## src/rtl/pkt_mtx_arbiter.sv

```systemverilog
// Packet-level least-recently-granted matrix arbiter with an urgent class, starvation aging
// and a lock watchdog. Valid/ready: xfer acts as the handshake; a flit moves when grant is set and xfer=1.
module pkt_mtx_arbiter #(
  parameter int LEN        = 5,
  parameter int STARVE_MAX = 16,
  parameter int HOLD_MAX   = 256
) (
  input  logic                          clk,
  input  logic                          rstn,
  input  logic [LEN-1:0]                request,
  input  logic [LEN-1:0]                urgent,
  input  logic                          xfer,
  input  logic                          tail,
  output logic [LEN-1:0]                grant,
  output logic [($clog2(LEN)|1)-1:0]    grant_id,
  output logic                          locked,
  output logic                          timeout
);

  localparam int IDW = $clog2(LEN) | 1;
  localparam int AW  = $clog2(STARVE_MAX + 1);
  localparam int CW  = $clog2(HOLD_MAX + 1);

  typedef enum logic {IDLE = 1'b0, LOCKED = 1'b1} state_t;

  state_t         state;
  logic [LEN-1:0] lock_vec;
  logic [LEN-1:0] w [LEN];
  logic [AW-1:0]  age [LEN];
  logic [CW-1:0]  cnt;

  logic [LEN-1:0] eff_urg;
  logic [LEN-1:0] active;
  logic [LEN-1:0] win;
  logic           commit;

  // A starved normal requester competes as if urgent.
  always_comb begin
    eff_urg = '0;
    for (int i = 0; i < LEN; i++)
      eff_urg[i] = request[i] & (urgent[i] | (age[i] == AW'(STARVE_MAX)));
    active = (|eff_urg) ? eff_urg : request;
    win = '0;
    for (int i = 0; i < LEN; i++) begin
      win[i] = active[i];
      for (int j = 0; j < LEN; j++)
        if (j != i && active[j] && w[j][i]) win[i] = 1'b0;
    end
  end

  assign grant  = !rstn ? '0 : ((state == LOCKED) ? lock_vec : win);
  assign locked = (state == LOCKED);
  assign commit = (state == IDLE) & xfer & (|win);

  always_comb begin
    grant_id = '0;
    for (int i = 0; i < LEN; i++)
      if (grant[i]) grant_id = grant_id | IDW'(i);
  end

  always_ff @(posedge clk or negedge rstn) begin
    if (!rstn) begin
      state    <= IDLE;
      lock_vec <= '0;
      cnt      <= '0;
      timeout  <= 1'b0;
      for (int i = 0; i < LEN; i++) begin
        age[i] <= '0;
        for (int j = 0; j < LEN; j++) w[i][j] <= (i < j);
      end
    end else begin
      case (state)
        IDLE: begin
          cnt <= '0;
          for (int i = 0; i < LEN; i++) begin
            if (!request[i])
              age[i] <= '0;
            else if (commit) begin
              if (win[i])                           age[i] <= '0;
              else if (age[i] != AW'(STARVE_MAX))   age[i] <= age[i] + 1'b1;
            end
          end
          if (commit) begin
            // Winner drops to lowest priority against everyone else.
            for (int i = 0; i < LEN; i++)
              for (int j = 0; j < LEN; j++) begin
                if (win[i])                w[i][j] <= 1'b0;
                else if (win[j] && i != j) w[i][j] <= 1'b1;
              end
            if (!tail) begin
              state    <= LOCKED;
              lock_vec <= win;
            end
          end
        end
        LOCKED: begin
          if (xfer) begin
            cnt <= '0;
            if (tail) begin
              state    <= IDLE;
              lock_vec <= '0;
            end
          end else begin
            if (cnt != CW'(HOLD_MAX)) cnt <= cnt + 1'b1;
            if (cnt >= CW'(HOLD_MAX - 1)) timeout <= 1'b1;
          end
        end
        default: state <= IDLE;
      endcase
    end
  end

endmodule

```

## config.mk

```make
export PLATFORM = ihp-sg13g2
export DESIGN_NAME = pkt_mtx_arbiter
export DESIGN_NICKNAME = d
export VERILOG_FILES = /design/src/rtl/pkt_mtx_arbiter.sv
export SDC_FILE = /design/constraint.sdc
export NUM_CORES = 1
export LEC_CHECK = 0
export BUFFER_PORTS_ARGS = -buffer_cell sg13g2_buf_2
export CAP_MARGIN = 15
export CORE_MARGIN = 20
export CORE_UTILIZATION = 60
export DETAILED_ROUTE_END_ITERATION = 10
export GPL_TIMING_DRIVEN = 0
export PLACE_DENSITY = 0.89
export REMOVE_ABC_BUFFERS = 1
export SETUP_SLACK_MARGIN = 0.05
export SLEW_MARGIN = 20
export SYNTH_ARGS = -nofsm -noshare
export SYNTH_HDL_FRONTEND = slang
export SYNTH_SLANG_ARGS = --single-unit
export TNS_END_PERCENT = 100
```

## constraint.sdc

```tcl
create_clock -name clk -period 2.1 [get_ports clk]
set_input_delay 0.315 -clock clk [delete_from_list [all_inputs] [get_ports clk]]
set_output_delay 0.315 -clock clk [all_outputs]
set_load 0.02 [all_outputs]
```

## ihp-sg13g2_excerpts/config.mk

```make
# Excerpt of ihp-sg13g2/config.mk
# A value set with ?= is a default, which the design's own settings replace.
export DONT_USE_CELLS += \
sg13g2_lgcp_1 \
sg13g2_sighold \
sg13g2_slgcp_1 \
sg13g2_dfrbp_2
export IO_PLACER_V ?= Metal2
export IO_PLACER_H ?= Metal3
export MIN_ROUTING_LAYER    ?= Metal2
export MAX_ROUTING_LAYER    ?= Metal5
```

## ihp-sg13g2_excerpts/tech.lef

```lef
# Excerpt of ihp-sg13g2/lef/sg13g2_tech.lef
LAYER Metal2
  TYPE ROUTING ;
  DIRECTION VERTICAL ;
  PITCH 0.48 ;
  WIDTH 0.20 ;
END Metal2
LAYER Metal3
  TYPE ROUTING ;
  DIRECTION HORIZONTAL ;
  PITCH 0.42 ;
  WIDTH 0.20 ;
END Metal3
LAYER Metal4
  TYPE ROUTING ;
  DIRECTION VERTICAL ;
  PITCH 0.48 ;
  WIDTH 0.20 ;
END Metal4
LAYER Metal5
  TYPE ROUTING ;
  DIRECTION HORIZONTAL ;
  PITCH 0.42 ;
  WIDTH 0.20 ;
END Metal5
# Excerpt of ihp-sg13g2/lef/sg13g2_stdcell.lef
SITE CoreSite
  CLASS CORE ;
  SIZE 0.48 BY 3.78 ;
END CoreSite
```

## ihp-sg13g2_excerpts/setRC.tcl

```tcl
# Excerpt of ihp-sg13g2/setRC.tcl
# Resistance in kohm and capacitance in pF, per um of wire. Final timing uses extracted values instead.
set_layer_rc -layer Metal2 -resistance 2.53519E-03 -capacitance 1.69121E-04
set_layer_rc -layer Metal3 -resistance 1.54329E-03 -capacitance 1.82832E-04
set_layer_rc -layer Metal4 -resistance 6.31424E-04 -capacitance 1.66454E-04
set_layer_rc -layer Metal5 -resistance 6.84051E-04 -capacitance 8.57431E-05
set_wire_rc -signal -resistance 2.07259E-03 -capacitance 1.73072E-04
set_wire_rc -clock -resistance 2.48603E-03 -capacitance 1.44812E-04
```

## ihp-sg13g2_excerpts/cells.lib

```liberty
/* Parts of the Liberty data used for synthesis and timing (excerpt, values as in the source). It
   holds, for a selection of cell families, the type with the most instances after synthesis of run
   1. It also covers part of the worst setup path after synthesis of run 1. Delay tables are given
   for some arcs of that path, cut to the rows and columns near its slews and loads. Where several
   tables fit an arc's edges, the slowest sets its delay; tables that set no delay on this path are
   left out. Other cells, attributes and tables are omitted. */
/* ihp-sg13g2/lib/sg13g2_stdcell_typ_1p20V_25C.lib */
library (sg13g2_stdcell_typ_1p20V_25C) {
  delay_model : table_lookup;
  capacitive_load_unit (1,pf);
  leakage_power_unit : "1pW";
  time_unit : "1ns";
  voltage_unit : "1V";
  nom_temperature : 25;
  nom_voltage : 1.2;
  operating_conditions (sg13g2_stdcell_typ_1p20V_25C) {
    process : 1;
    temperature : 25;
    voltage : 1.2;
  }
  lu_table_template (TIMING_DELAY_7x7ds1) {
    variable_1 : input_net_transition;
    variable_2 : total_output_net_capacitance;
  }
  cell (sg13g2_a21o_1) {
    area : 12.7008;
    pin (X) {
      direction : "output";
      function : "((A1*A2)+B1)";
      max_capacitance : 0.3;
      timing () {
        related_pin : "A1";
        timing_sense : positive_unate;
        timing_type : combinational;
        when : "!B1";
        cell_fall (TIMING_DELAY_7x7ds1) {
          index_1 ("0.0186, 0.0966, 0.174");
          index_2 ("0.001, 0.0234");
          values ( \
            "0.0920313, 0.15567", \
            "0.121914, 0.18623", \
            "0.142003, 0.208081" \
          );
        }
      }
    }
    pin (A1) {
      direction : "input";
      capacitance : 0.00271758;
    }
    pin (A2) {
      direction : "input";
      capacitance : 0.00280734;
    }
    pin (B1) {
      direction : "input";
      capacitance : 0.00263163;
    }
  }
  cell (sg13g2_and4_1) {
    area : 14.5152;
    pin (X) {
      direction : "output";
      function : "(A*B*C*D)";
      max_capacitance : 0.3;
      timing () {
        related_pin : "D";
        timing_sense : positive_unate;
        timing_type : combinational;
        cell_rise (TIMING_DELAY_7x7ds1) {
          index_1 ("0.0966, 0.174");
          index_2 ("0.001, 0.0234");
          values ( \
            "0.167619, 0.250848", \
            "0.188147, 0.272422" \
          );
        }
      }
    }
    pin (A) {
      direction : "input";
      capacitance : 0.00236977;
    }
    pin (B) {
      direction : "input";
      capacitance : 0.00249579;
    }
    pin (C) {
      direction : "input";
      capacitance : 0.00249119;
    }
    pin (D) {
      direction : "input";
      capacitance : 0.00249915;
    }
  }
  cell (sg13g2_buf_4) {
    area : 14.5152;
    pin (X) {
      direction : "output";
      function : "A";
      max_capacitance : 1.2;
      timing () {
        related_pin : "A";
        timing_sense : positive_unate;
        timing_type : combinational;
        cell_fall (TIMING_DELAY_7x7ds1) {
          index_1 ("0.0186, 0.0966");
          index_2 ("0.001, 0.0936, 0.156");
          values ( \
            "0.0624446, 0.126646, 0.162059", \
            "0.0998451, 0.165055, 0.200625" \
          );
        }
      }
    }
    pin (A) {
      direction : "input";
      capacitance : 0.00370215;
    }
  }
  cell (sg13g2_dfrbpq_1) {
    area : 48.9888;
    cell_leakage_power : 510.516;
    pin (Q) {
      direction : "output";
      function : "IQ";
      max_capacitance : 0.3;
    }
    pin (CLK) {
      direction : "input";
      capacitance : 0.00276968;
    }
    pin (D) {
      direction : "input";
      capacitance : 0.00141962;
    }
    pin (RESET_B) {
      direction : "input";
      capacitance : 0.00508666;
    }
    ff (IQ,IQN) {
      clear : "RESET_B'";
      clocked_on : "CLK";
      next_state : "D";
    }
  }
  cell (sg13g2_inv_1) {
    area : 5.4432;
    pin (Y) {
      direction : "output";
      function : "!(A)";
      max_capacitance : 0.3;
      timing () {
        related_pin : "A";
        timing_sense : negative_unate;
        timing_type : combinational;
        cell_rise (TIMING_DELAY_7x7ds1) {
          index_1 ("0.0186, 0.0966");
          index_2 ("0.001, 0.0234, 0.039");
          values ( \
            "0.0205647, 0.0848969, 0.128137", \
            "0.0398334, 0.127379, 0.172342" \
          );
        }
      }
    }
    pin (A) {
      direction : "input";
      capacitance : 0.00286745;
    }
  }
  cell (sg13g2_nand2_1) {
    area : 7.2576;
    cell_leakage_power : 81.2456;
    pin (Y) {
      direction : "output";
      function : "!(A*B)";
      max_capacitance : 0.3;
      timing () {
        related_pin : "A";
        timing_sense : negative_unate;
        timing_type : combinational;
        cell_fall (TIMING_DELAY_7x7ds1) {
          index_1 ("0.0186, 0.0966");
          index_2 ("0.001, 0.0234");
          values ( \
            "0.0301493, 0.124142", \
            "0.0529312, 0.165599" \
          );
        }
      }
      timing () {
        related_pin : "B";
        timing_sense : negative_unate;
        timing_type : combinational;
        cell_fall (TIMING_DELAY_7x7ds1) {
          index_1 ("0.0186, 0.0966, 0.174");
          index_2 ("0.001, 0.0234");
          values ( \
            "0.0350609, 0.128175", \
            "0.0596944, 0.16506", \
            "0.0739712, 0.196359" \
          );
        }
      }
    }
    pin (A) {
      direction : "input";
      capacitance : 0.00288593;
    }
    pin (B) {
      direction : "input";
      capacitance : 0.00297812;
    }
  }
  cell (sg13g2_nor2_1) {
    area : 7.2576;
    cell_leakage_power : 82.9235;
    pin (Y) {
      direction : "output";
      function : "!(A+B)";
      max_capacitance : 0.3;
    }
    pin (A) {
      direction : "input";
      capacitance : 0.00304068;
    }
    pin (B) {
      direction : "input";
      capacitance : 0.00291906;
    }
  }
  cell (sg13g2_o21ai_1) {
    area : 9.072;
    cell_leakage_power : 126.64;
    pin (Y) {
      direction : "output";
      function : "!((A1+A2)*B1)";
      max_capacitance : 0.3;
    }
    pin (A1) {
      direction : "input";
      capacitance : 0.00337155;
    }
    pin (A2) {
      direction : "input";
      capacitance : 0.0033406;
    }
    pin (B1) {
      direction : "input";
      capacitance : 0.00320963;
    }
  }
  cell (sg13g2_or2_1) {
    area : 9.072;
    pin (X) {
      direction : "output";
      function : "(A+B)";
      max_capacitance : 0.3;
      timing () {
        related_pin : "A";
        timing_sense : positive_unate;
        timing_type : combinational;
        cell_rise (TIMING_DELAY_7x7ds1) {
          index_1 ("0.0966, 0.174");
          index_2 ("0.001, 0.0234");
          values ( \
            "0.0935304, 0.160028", \
            "0.117497, 0.184864" \
          );
        }
      }
    }
    pin (A) {
      direction : "input";
      capacitance : 0.00246875;
    }
    pin (B) {
      direction : "input";
      capacitance : 0.00229712;
    }
  }
}
```

Word-level counts from Yosys, hierarchy flattened
Cells that the tools add are included.
{ "totals": {"word_cells": 209, "mem_count": 0, "out_inout_bits": 10, "ram_bits": 0, "latch_bits": 0, "inputBits": 14, "register_bits": 61, "romBits": 0} }
{ "op_classes": {"muxes": 84, "add_sub_neg": 6, "order_cmp": 1, "multipliers": 0, "eq_ne": 26, "bitwise": 14, "n_div": 0, "n_reduce_logical": 49, "shifts": 0} }
{ "op_table": {"columns": ["cell", "n"], "rows": [
  ["$mux 5", 27],
  ["$mux 1", 49],
  ["$reduce_and 3->1", 16],
  ["$add 5x1->5 const B", 5],
  ["$eq 5x5->1 const B", 5],
  ["$ne 5x5->1 const B", 5],
  ["$logic_and 1x1->1", 20],
  ["$reduce_bool 2->1", 10],
  ["$mux 9", 2],
  ["$pmux 9 s2", 1],
  ["$ne 3x1->1 const B", 5],
  ["$ne 2x1->1 const B", 5],
  ["$pmux 5 s2", 1],
  ["$reduce_or 5->1", 2],
  ["$add 9x1->9 const B", 1],
  ["$ge 9x8->1 const B", 1],
  ["$ne 9x9->1 const B", 1],
  ["$ne 2x2->1 const B", 4],
  ["$and 1x1->1", 7],
  ["$or 1x1->1", 5],
  ["$mux 2", 2],
  ["$reduce_and 4->1", 1],
  ["$mux 3", 1],
  ["$ne 3x2->1 const B", 1],
  ["2 further kinds", 3]
]} }

Logic depth before layout (Yosys ltp)
Gate-level depths: netlist of run 1.
{ "logic_depth": {"word_depth": 16, "ltp_mapped": 15, "ltp_nobuf": 9} }

Least setup slack after synthesis of run 1
Ideal clock, no wire load.
{ "synth_timing": {"path_type": "input-to-output", "start": "in request[4]", "end": "out grant_id[1]", "t_required_ns": 1.785, "slack_ns": 0.160, "n_path_buf": 3, "cell_stages": 11, "arrival_ns": 1.625, "cell_sequence": "buf_4 -> a221oi_1 -> and4_1 -> buf_8 -> nand2_1 -> a221oi_1 -> buf_8 -> nand2_1 -> a21o_1 -> inv_1 -> or2_1"} }
{ "synth_via": {"elab_cells_between_ends": 24, "cone_classes": "mux: 14; bitwise: 1; reduce/logical: 9"} }
{ "synth_lines": {"columns": ["item", "line_no", "rtl"], "rows": [
  ["start, declared", "10", "input logic [LEN-1:0] request,"],
  ["$and 1x1->1", "41", "eff_urg[i] = request[i] & (urgent[i] | (age[i] == AW'(STARVE_MAX)));"],
  ["$reduce_or 5->1", "42", "active = (|eff_urg) ? eff_urg : request;"],
  ["$mux 5 (*)", "42", null],
  ["$logic_and 1x1->1", "47", "if (j != i && active[j] && w[j][i]) win[i] = 1'b0;"],
  ["$mux 1 (3 in series)", "47", null],
  ["$mux 1 (*)", "47", null],
  ["$mux 5 (*) (2 in series)", "51", "assign grant = !rstn ? '0 : ((state == LOCKED) ? lock_vec : win);"],
  ["net grant[3]", "14", "output logic [LEN-1:0] grant,"],
  ["$mux 2 (*)", "58", "if (grant[i]) grant_id = grant_id | IDW'(i);"],
  ["$mux 3 (*)", "58", null],
  ["end, declared", "15", "output logic [($clog2(LEN)|1)-1:0] grant_id,"]
]} }
The timed path passes the listed nets; every way through them passes the cells marked *.

Worst setup path after layout of run 1
{ "layout_timing": {"start": "in request[1]", "end": "out grant_id[1]"} }
{ "layout_via": {"elab_chain_len": 13, "elab_cells_between_ends": 24, "cone_classes": "mux: 14; bitwise: 1; reduce/logical: 9"} }
{ "layout_rtl": {"columns": ["item", "line_no"], "rows": [
  ["$and 1x1->1", "41"],
  ["$reduce_or 5->1", "42"],
  ["$mux 5 (*)", "42"],
  ["$logic_and 1x1->1", "47"],
  ["$mux 1 (4 in series)", "47"],
  ["$mux 5 (*) (2 in series)", "51"],
  ["$mux 2", "58"],
  ["$mux 2 (*)", "58"],
  ["$mux 3 (*)", "58"]
]} }
Every way passes the cells marked *; elsewhere a longest branch is shown, timed or not.

The excerpt's cells in the synthesized netlist of run 1
{ "synth_cell_usage": {"columns": ["cell", "n", "area_um2"], "rows": [
  ["dfrbpq_1", 61, 2988.3],
  ["o21ai_1", 54, 489.9],
  ["nand2_1", 44, 319.3],
  ["nor2_1", 40, 290.3],
  ["inv_1", 32, 174.2],
  ["a21o_1", 26, 330.2],
  ["buf_4", 8, 116.1],
  ["or2_1", 5, 45.4],
  ["and4_1", 3, 43.5],
  ["types not in the excerpt (32)", 238, 2811.8],
  ["total", 511, 7609.0]
]} }

Slew, load and delay along the worst setup path after synthesis of run 1
Ideal clock, no wire load.
{ "synth_launch": {"path_type": "input-to-output", "input_arrival_ns": 0.3150} }
{ "synth_arcs": {"columns": ["cell", "pins", "edges", "input_transition_ns", "fanout", "load_cap_pF", "arc_delay_ns", "t_out_ns"], "rows": [
  ["buf_4", "A -> X", "fall -> fall", 0.0000, 10, 0.0281, 0.0723, 0.3873],
  ["a221oi_1", "A2 -> Y", "fall -> rise", 0.0356, 2, 0.0057, 0.1669, 0.5542],
  ["and4_1", "D -> X", "rise -> rise", 0.1399, 1, 0.0087, 0.2080, 0.7621],
  ["buf_8", "A -> X", "rise -> rise", 0.0612, 7, 0.0206, 0.0843, 0.8464],
  ["nand2_1", "A -> Y", "rise -> fall", 0.0258, 1, 0.0029, 0.0405, 0.8869],
  ["a221oi_1", "B1 -> Y", "fall -> rise", 0.0406, 1, 0.0087, 0.1724, 1.0593],
  ["buf_8", "A -> X", "rise -> rise", 0.1773, 7, 0.0219, 0.1276, 1.1869],
  ["nand2_1", "B -> Y", "rise -> fall", 0.0320, 3, 0.0085, 0.0713, 1.2582],
  ["a21o_1", "A1 -> X", "fall -> fall", 0.0697, 2, 0.0057, 0.1251, 1.3833],
  ["inv_1", "A -> Y", "fall -> rise", 0.0356, 2, 0.0225, 0.0913, 1.4746],
  ["or2_1", "A -> X", "rise -> rise", 0.0992, 1, 0.0200, 0.1508, 1.6254]
]} }
{ "synth_path_end": {"arrival_ns": 1.6254, "t_required_ns": 1.7850, "slack_ns": 0.1596} }

==> impl_metrics.csv, run 1 <==
group,metric,value,unit
floorplan,die_w,153,um
clocking,cts_tree,"built",
floorplan,start_util,0.618,
power,p_int,0.00328,W
drt,drtPass1Iterations,5,
synthesis,syn_inst,511,
drt,wire_per_inst,29.7,um
grt,grt_pass1_wl,26500,um
clocking,cts.path.max_buffers,2,
timing,maxSlewViolCount,0,
layout,multiInputGateArea,3880,um2
min_path,whs_endpoint,"locked",
timing,slew_headroom,0.838,
clocking,clk_latency,0.34,ns
placement,pre_cts_ws,-0.604,ns
layout,seq_area,3010,um2
layout,nets,625,
grt,antenna_found_initial,0,
timing,setup_viol,18,
power,seq_power_share,0.493,
power,power_switching,0.00142,W
drt,route.detailed.drc,0,
placement,dp_hpwl,11800,um
clocking,cts_hold_buf,0,
floorplan,core_area,12300,um2
synthesis,avgSynthCellArea,14.9,um2
drt,drt_first_iter_violations,461,
worst_setup_path,required,1.78,ns
drt,via_per_inst,7.43,
grt,grt_pass1_vias,3982,
timing,max_freq,457,MHz
worst_setup_path,r2r_end,"lock_vec[4]",
power,swShare,0.302,
timing,fin_ws,-0.0860,ns
worst_setup_path,crit_type,"primary input to primary output",
flow_run,maxCapViolations,0,
run_status,status,"complete, but fails checks",
timing,period_needed,2.19,ns
timing,max_slew.worst_pin.slew,0.407,ns
min_path,hold_path_depth,2,
timing,finalHoldViolCount,0,
synthesis,yosysWarnings,1,
grt,grt_max_degree,17,
worst_setup_path,cp_max_fo,8,
placement,placed_cell_area,7440,um2
synthesis,yosysSeqAreaShare,0.393,
grt,grt_use_total,0.0983,
placement,portBuffers,23,
worst_setup_path,r2r_start,"age[3]",
worst_setup_path,startpoint_type,"primary input",
worst_setup_path,end_kind,"primary output",
timing,fin_crit_sh,1.04,
worst_setup_path,arrival,1.87,ns
floorplan,tapCellCount,0,
worst_setup_path,crit_path_start,"request[1]",
run_status,violations,"fanout limit, setup timing",
drt,wl,18200,um
synthesis,synth_cell_type_count,41,
min_path,hold_start,"tail",
layout,fin_area,8580,um2
floorplan,io_pins,24,
min_path,hold_path_class,"primary input to register",
layout,syn2layout_area_growth,12.8,%
timing,rsz0062_at_grt,"true",
layout,post-route-util,0.697,
timing,tns,-0.505,ns
layout,drive_above_1_share,0.203,
floorplan,rows,29,
clocking,numCtsBuffers,17,
power,p_clk_frac,0.196,
layout,n_fill_cell,512,
synthesis,syn_area,7610,um2
synthesis,ys_ff_latch,61,
worst_setup_path,regToRegSetupSlack,-0.02,ns
grt,grt-ovfl-total,0,
floorplan,dieHeight,153,um
placement,finalWeightedCongestion,0.474,
clocking,clk_pin_slew,0.03,ns
power,powerDensity,548,nW/um2
timing,drv_fanout,1,
power,leakage,303,nW
timing,finalHoldWorstSlack,0.145,ns
clocking,clkSinkCount,61,
drt,vias,4547,
clocking,clk_root_buffer_cell,"buf_4",
power,pwr-share-comb,0.311,
drt,final_antenna_net_count,0,
timing,clock_skew,0.00691,ns
power,peakVddDrop,7450,uV
floorplan,dieArea,23300,um2
layout,n_antenna_cell,0,
worst_setup_path,reg2reg_depth,16,
clocking,htree_num_levels,4,
[cell usage after synthesis (all sizes together)]
cell type / instances / share of area
xor2: 2 / 0.0038
or2: 5 / 0.0060
nor2b: 9 / 0.011
nand3b: 7 / 0.012
a21o: 27 / 0.045
nand3: 27 / 0.032
a22oi: 15 / 0.021
nand2b: 17 / 0.022
dfrbpq: 61 / 0.39
nor4: 11 / 0.026
or4: 9 / 0.018
a221oi: 11 / 0.021
or3: 3 / 0.0050
buf: 41 / 0.082
inv: 34 / 0.025
and4: 3 / 0.0057
mux2: 4 / 0.0095
and3: 2 / 0.0033
nor2: 47 / 0.048
and2: 15 / 0.018
nand4: 19 / 0.027
o21ai: 54 / 0.064
nand2: 48 / 0.048
xnor2: 5 / 0.0095
nor3: 13 / 0.017
a21oi: 22 / 0.027
[worst max path at each step]
| stage | end | depth (start not counted) |
|---|---|---|
| 3_3_place_gp | age[12] | 9 |
| 3_5_place_dp | age[5] | 13 |
| 2_1_floorplan | age[12] | 8 |
| 5_1_grt | grant_id[1] | 12 |
| 6_report | grant_id[1] | 13 |
| 4_1_cts | grant_id[1] | 11 |
[timing repair]
item / in CTS / in global routing
setup buffers: 39 / 28
gates resized for setup: 28 / 28
pin swaps: 29 / 17
setup endpoints to repair: 51 / 38
[final cells by class]
| type | instances | area share |
|---|---|---|
| sequential | 61 | 0.351 |
| clock inverter | 3 | 0.00190 |
| inverter | 34 | 0.0235 |
| timing repair buffer | 122 | 0.126 |
| multi-input combinational | 375 | 0.452 |
| clock buffer | 17 | 0.0457 |
[registers in the layout, indices dropped and copies added, names as in the netlist]
| register | cells |
|---|---|
| age | 25 |
| cnt | 9 |
| lock_vec | 5 |
| locked | 1 |
| timeout | 1 |
| w | 20 |
[worst max-delay path: stages]
cell	delay, ns
buf_2	0.08
buf_2	0.14
and2_1	0.13
a221oi_1	0.14
and4_2	0.27
nand2_1	0.07
a221oi_1	0.14
buf_2	0.13
nand2_2	0.06
a21o_1	0.14
inv_2	0.04
or2_1	0.11
buf_8	0.10
[per-layer routing]
layer	vias up	routed length, um	GRT usage
Metal4	23	3100	0.0194
Metal1	2037	-	-
Metal5	-	123	0
Metal2	2012	8010	0.256
Metal3	475	6910	0.135
[cells by family after synthesis]
| family | share of synthesized area |
|---|---|
| and+or+nand+nor | 0.299 |
| xor gates and xnor gates | 0.0134 |
| muxes | 0.00954 |
| AOI/OAI and AO/OA | 0.179 |
| buffers and inverters | 0.107 |
| DFF | 0.393 |
[power by group through the flow]
stage	Clock [W]	Sequential [W]	Combinational, W
after CTS	0.000923	0.00234	0.00127
after floorplan	0	0.00227	0.000766
final	0.000922	0.00232	0.00146
after detailed placement	0	0.00235	0.00114
after global placement	0	0.00233	0.00100
after global routing	0.000978	0.00234	0.00157
[layout by cell type, fill, tap and decap left out, types with 12 or more instances in the layout]
cell / Yosys / final
buf_1: 15 / 72
o21ai_1: 54 / 54
dfrbpq_1: 61 / 49
nand2_1: 44 / 41
buf_2: 5 / 40
nor2_1: 40 / 38
inv_1: 32 / 34
nand3_1: 27 / 27
a21o_1: 26 / 26
buf_8: 11 / 22
nand4_1: 19 / 19
a21oi_1: 21 / 17
and2_1: 15 / 15
a22oi_1: 15 / 15
nand2b_1: 15 / 14
dfrbpq_2: 0 / 12
[per-stage QoR]
step | total power, W | instances
4_1_cts | 0.00453 | 586
3_3_place_gp | 0.00333 | 493
2_1_floorplan | 0.00304 | 470
3_5_place_dp | 0.00349 | 527
6_report | 0.00470 | 612
5_1_grt | 0.00488 | 612
(Power assumes the default switching activity.)
==> run 2: changes to the inputs <==
- CTS_CLUSTER_DIAMETER: unset -> 150
- RECOVER_POWER: unset -> 50
==> run 2 against run 1 <==
The flow still finishes with violations (fanout limit, setup timing); sequential power about the same; register-to-register slack is essentially flat; largest power group unchanged; clock power hardly changed; highest routed layer unchanged; first-iteration DRC count unchanged.
==> impl_metrics.csv, run 2 (synthesis gave the netlist of run 1 again) <==
group,metric,value,unit
timing,finalHoldViolCount,0,
drt,wl,18100,um
layout,final_cell_mix,"buf_1, o21ai_1, dfrbpq_1, nand2_1, buf_2",
layout,nets,625,
layout,n_fill_cell,513,
drt,vias,4542,
worst_setup_path,crit_top_cell,"buf_2",
drt,final_antenna_net_count,0,
worst_setup_path,crit_type,"primary input to primary output",
drt,route.detailed.drc,0,
timing,max_slew.worst_pin.slew,0.407,ns
worst_setup_path,cp_max_fo,8,
floorplan,core_area,12300,um2
run_status,violations,"fanout limit, setup timing",
worst_setup_path,cp_slowest_stage_delay,0.27,ns
floorplan,dieArea,23300,um2
power,powerDensity,548,nW/um2
flow_run,maxCapViolations,0,
grt,grt_pass1_wl,26500,um
floorplan,die_w,153,um
power,peakVddDrop,7530,uV
drt,via_per_inst,7.42,
worst_setup_path,required,1.78,ns
worst_setup_path,crit_buf_inv,5,
timing,fin_ws,-0.0867,ns
clocking,clk_latency,0.34,ns
layout,top_regs,"age x25, w x20, cnt x9",
timing,slew_headroom,0.838,
timing,rsz0062_at_grt,"true",
grt,antenna_found_initial,0,
clocking,htree_num_levels,4,
floorplan,rows,29,
layout,drive_above_1_share,0.201,
layout,regMostFlops,"age",
worst_setup_path,startpoint_type,"primary input",
timing,fin_crit_sh,1.04,
clocking,numCtsBuffers,17,
layout,multiInputGateArea,3880,um2
timing,maxSlewViolCount,0,
placement,dp_hpwl,11800,um
power,leakage,303,nW
layout,syn2layout_area_growth,12.7,%
clocking,clk_pin_slew,0.03,ns
timing,finalHoldWorstSlack,0.145,ns
clocking,clkSinkCount,61,
clocking,clk_root_buffer_cell,"buf_4",
layout,final_common_cell,"buf_1",
timing,clock_skew,0.00691,ns
placement,finalWeightedCongestion,0.474,
layout,n_antenna_cell,0,
timing,max_freq,457,MHz
run_status,status,"complete, but fails checks",
placement,pre_cts_ws,-0.604,ns
placement,portBuffers,23,
min_path,hold_path_class,"primary input to register",
grt,grt-ovfl-total,0,
drt,drtPass1Iterations,5,
floorplan,io_pins,24,
layout,largest_register_ffs,25,
timing,drv_fanout,1,
worst_setup_path,arrival,1.87,ns
grt,grt_pass1_vias,3982,
drt,drt_first_iter_violations,461,
worst_setup_path,end_kind,"primary output",
drt,wire_per_inst,29.6,um
floorplan,tapCellCount,0,
floorplan,start_util,0.618,
clocking,cts.path.max_buffers,2,
clocking,cts_tree,"built",
worst_setup_path,path_cells,"buf_2, buf_2, and2_1, a221oi_1, and4_2, nand2_1, a221oi_1, buf_2, nand2_2, a21o_1, inv_2, or2_1, buf_8",
timing,period_needed,2.19,ns
grt,grt_max_degree,17,
grt,grt_use_total,0.0983,
worst_setup_path,path_delay_family,"simple AND/OR/NAND/NOR gates",
layout,seq_area,3010,um2
timing,setup_viol,18,
floorplan,dieHeight,153,um
layout,post-route-util,0.697,
worst_setup_path,crit_slowest_cell,"and4_2",
[run 2: cell types whose count changed in the layout (fill, tap and decap cells not counted)]
| cell | before | now |
|---|---|---|
| buf_2 | 40 | 39 |
| buf_1 | 72 | 73 |
[run 2: what timing repair did]
action	4_1_cts	5_1_grt
hold buffers	0	0
setup endpoints to repair	51	38
pin swaps	29	17
resized for setup	28	28
setup buffers	39	28
[run 2: final cells by class]
type,count,area share
Multi-Input combinational cell,375,0.452
Sequential cell,61,0.351
Timing Repair Buffer,122,0.126
Clock buffer,17,0.0457
Inverter,34,0.0235
Clock inverter,3,0.00190
[run 2: power by group]
| group | switching [W] | internal, W |
|---|---|---|
| Sequential | 0.000229 | 0.00209 |
| Clock | 0.000344 | 0.000577 |
| Combinational | 0.000849 | 0.000614 |
| Total | 0.00142 | 0.00328 |
[run 2: final timing paths]
path	startpoint	end	slack [ns]	cells after the start
worst max-delay path	request[1]	grant_id[1]	-0.09	13
worst max register to register	age[3]	lock_vec[4]	-0.02	16
max in group asynchronous	rstn	w[3]	1.15	4
worst min-delay path	tail	locked	0.14	2
worst min register to register	timeout	timeout	0.28	1
min in group asynchronous	rstn	w[6]	0.44	2
[run 2: through the flow]
stage	TNS, ns	cell area, um2	total power, W	instances
CTS	0	8260	0.00453	586
global route	-2.62	8580	0.00488	612
detailed placement	-19.32	7440	0.00349	527
global placement	-19.99	7200	0.00333	493
floorplan	0	6990	0.00304	470
finish	-0.521	8580	0.00470	612
[run 2: routing by layer]
metal	up-vias	GRT usage	part of all wire	wire, um
Metal5	-	0	0.0066	120
Metal3	473	0.135	0.38	6910
Metal4	21	0.0194	0.17	3100
Metal1	2037	-	-	-
Metal2	2011	0.256	0.44	8000
==> run 3: changes to the inputs <==
- BUFFER_PORTS_ARGS: -buffer_cell sg13g2_buf_2 -> -buffer_cell sg13g2_buf_4
==> run 3 against run 2 <==
Wire length is 0.78% lower; flip-flop and latch count stayed put; highest routed layer unchanged; final area is 0.85% higher; count of clock-buffer cells in the layout stayed put; final cell count is 1.1% lower; the flow still finishes with violations (fanout limit, setup timing); critical path depth is 3 higher; utilization is 0.59 points higher; global-route usage is 0.15 points lower.
==> impl_metrics.csv, run 3 (synthesis gave the netlist of run 1 again) <==
group,metric,value,unit
clocking,clkSinkCount,61,
layout,post-route-util,0.703,
timing,slew_headroom,0.830,
drt,wire_per_inst,29.7,um
layout,final_common_cell,"buf_1",
timing,finalHoldViolCount,0,
layout,nets,618,
power,peakVddDrop,8640,uV
grt,antenna_found_initial,0,
clocking,cts.path.max_buffers,2,
timing,clock_skew,0.00595,ns
layout,drive_above_1_share,0.213,
drt,drt_first_iter_violations,588,
grt,grt_use_total,0.0967,
clocking,clk_root_buffer_cell,"buf_4",
layout,largest_register_ffs,25,
clocking,cts_hold_buf,0,
clocking,numCtsBuffers,17,
timing,max_slew.worst_pin.slew,0.427,ns
timing,setup_viol,30,
drt,vias,4599,
layout,fin_area,8650,um2
worst_setup_path,required,2.30,ns
clocking,clk_latency,0.34,ns
worst_setup_path,cp_max_fo,8,
timing,maxSlewViolCount,0,
worst_setup_path,arrival,2.43,ns
power,p_total,0.00477,W
clocking,cts_tree,"built",
timing,fin_crit_sh,1.06,
layout,n_antenna_cell,0,
floorplan,dieHeight,153,um
clocking,htree_num_levels,4,
run_status,violations,"fanout limit, setup timing",
drt,final_antenna_net_count,0,
layout,regMostFlops,"age",
floorplan,dieArea,23300,um2
drt,route.detailed.drc,0,
placement,portBuffers,23,
drt,drtPass1Iterations,4,
timing,finalHoldWorstSlack,0.142,ns
flow_run,maxCapViolations,0,
timing,period_needed,2.23,ns
worst_setup_path,startpoint_type,"primary input",
floorplan,tapCellCount,0,
floorplan,die_w,153,um
run_status,status,"complete, but fails checks",
timing,fin_ws,-0.129,ns
worst_setup_path,crit_type,"primary input to register",
power,powerDensity,551,nW/um2
floorplan,io_pins,24,
floorplan,start_util,0.618,
grt,grt-ovfl-total,0,
layout,syn2layout_area_growth,13.7,%
power,leakage,296,nW
placement,finalWeightedCongestion,0.477,
timing,rsz0062_at_grt,"true",
clocking,clk_pin_slew,0.03,ns
grt,grt_pass1_vias,3990,
layout,top_regs,"age x25, w x20, cnt x9",
grt,grt_max_degree,17,
placement,placed_cell_area,7570,um2
timing,max_freq,449,MHz
floorplan,core_area,12300,um2
grt,grt_pass1_wl,26200,um
drt,via_per_inst,7.60,
floorplan,rows,29,
drt,wl,18000,um
layout,final_cell_mix,"buf_1, o21ai_1, dfrbpq_1, nand2_1, nor2_1",
timing,drv_fanout,1,
min_path,hold_path_class,"primary input to register",
placement,dp_hpwl,11700,um
worst_setup_path,end_kind,"register",
run 3: changes by cell type in the layout (fill, tap and decap cells not counted), sizes merged:
cell / delta
buf: -7
run 3: per-layer routing:
layer / wire length, um / share of wire / GRT usage
Metal2: 8230 / 0.46 / 0.267
Metal5: 159 / 0.0088 / 0
Metal3: 6990 / 0.39 / 0.133
Metal4: 2600 / 0.14 / 0.00450
run 3: final cells by class:
type | instances | area, um2
flip-flops and latches | 61 | 3020
multi-input cells | 375 | 3860
clock buffers | 17 | 392
repair buffers | 115 | 1160
fillers | 528 | 3660
clock inverters | 3 | 16.3
inverters | 34 | 194
run 3: per-stage QoR:
step / TNS [ns] / cells / setup WS (ns)
after floorplan: 0 / 470 / 0.0176
after global placement: -16.36 / 493 / -0.547
after detailed placement: -17.79 / 527 / -0.568
after CTS: 0 / 587 / 0.0330
after global routing: -2.48 / 605 / -0.158
final: -2.21 / 605 / -0.129
run 3: worst max-delay path: stages:
cell and delay [ns]:
buf_4 0.07, buf_4 0.10, and2_2 0.11, a221oi_1 0.16, nand4_1 0.31, buf_1 0.14
nor2_2 0.08, a221oi_1 0.09, buf_2 0.11, buf_1 0.16, or2_1 0.17, nor3_2 0.16
buf_2 0.12, buf_4 0.12, nor2_2 0.08, o21ai_1 0.12
run 3: final timing paths:
| kind | startpoint | end | slack [ns] | cells after the start |
|---|---|---|---|---|
| min in group asynchronous | rstn | w[19] | 0.35 | 2 |
| hold / removal | tail | locked | 0.14 | 2 |
| hold reg to reg | timeout | timeout | 0.29 | 1 |
| setup / recovery | request[1] | lock_vec[3] | -0.13 | 16 |
| setup reg to reg | age[1] | lock_vec[3] | -0.08 | 14 |
| max in group asynchronous | rstn | age[14] | 1.23 | 4 |
run 3: where the power goes:
group | switching, W | internal [W]
combinational | 0.000874 | 0.000629
sequential | 0.000228 | 0.00211
clock | 0.000348 | 0.000578
run 3: repair_timing:
action / CTS / global route
cloned: 0 / 0
setup buffers: 40 / 20
setup endpoints to repair: 45 / 31
gates resized for setup: 34 / 28
pin swaps: 29 / 23
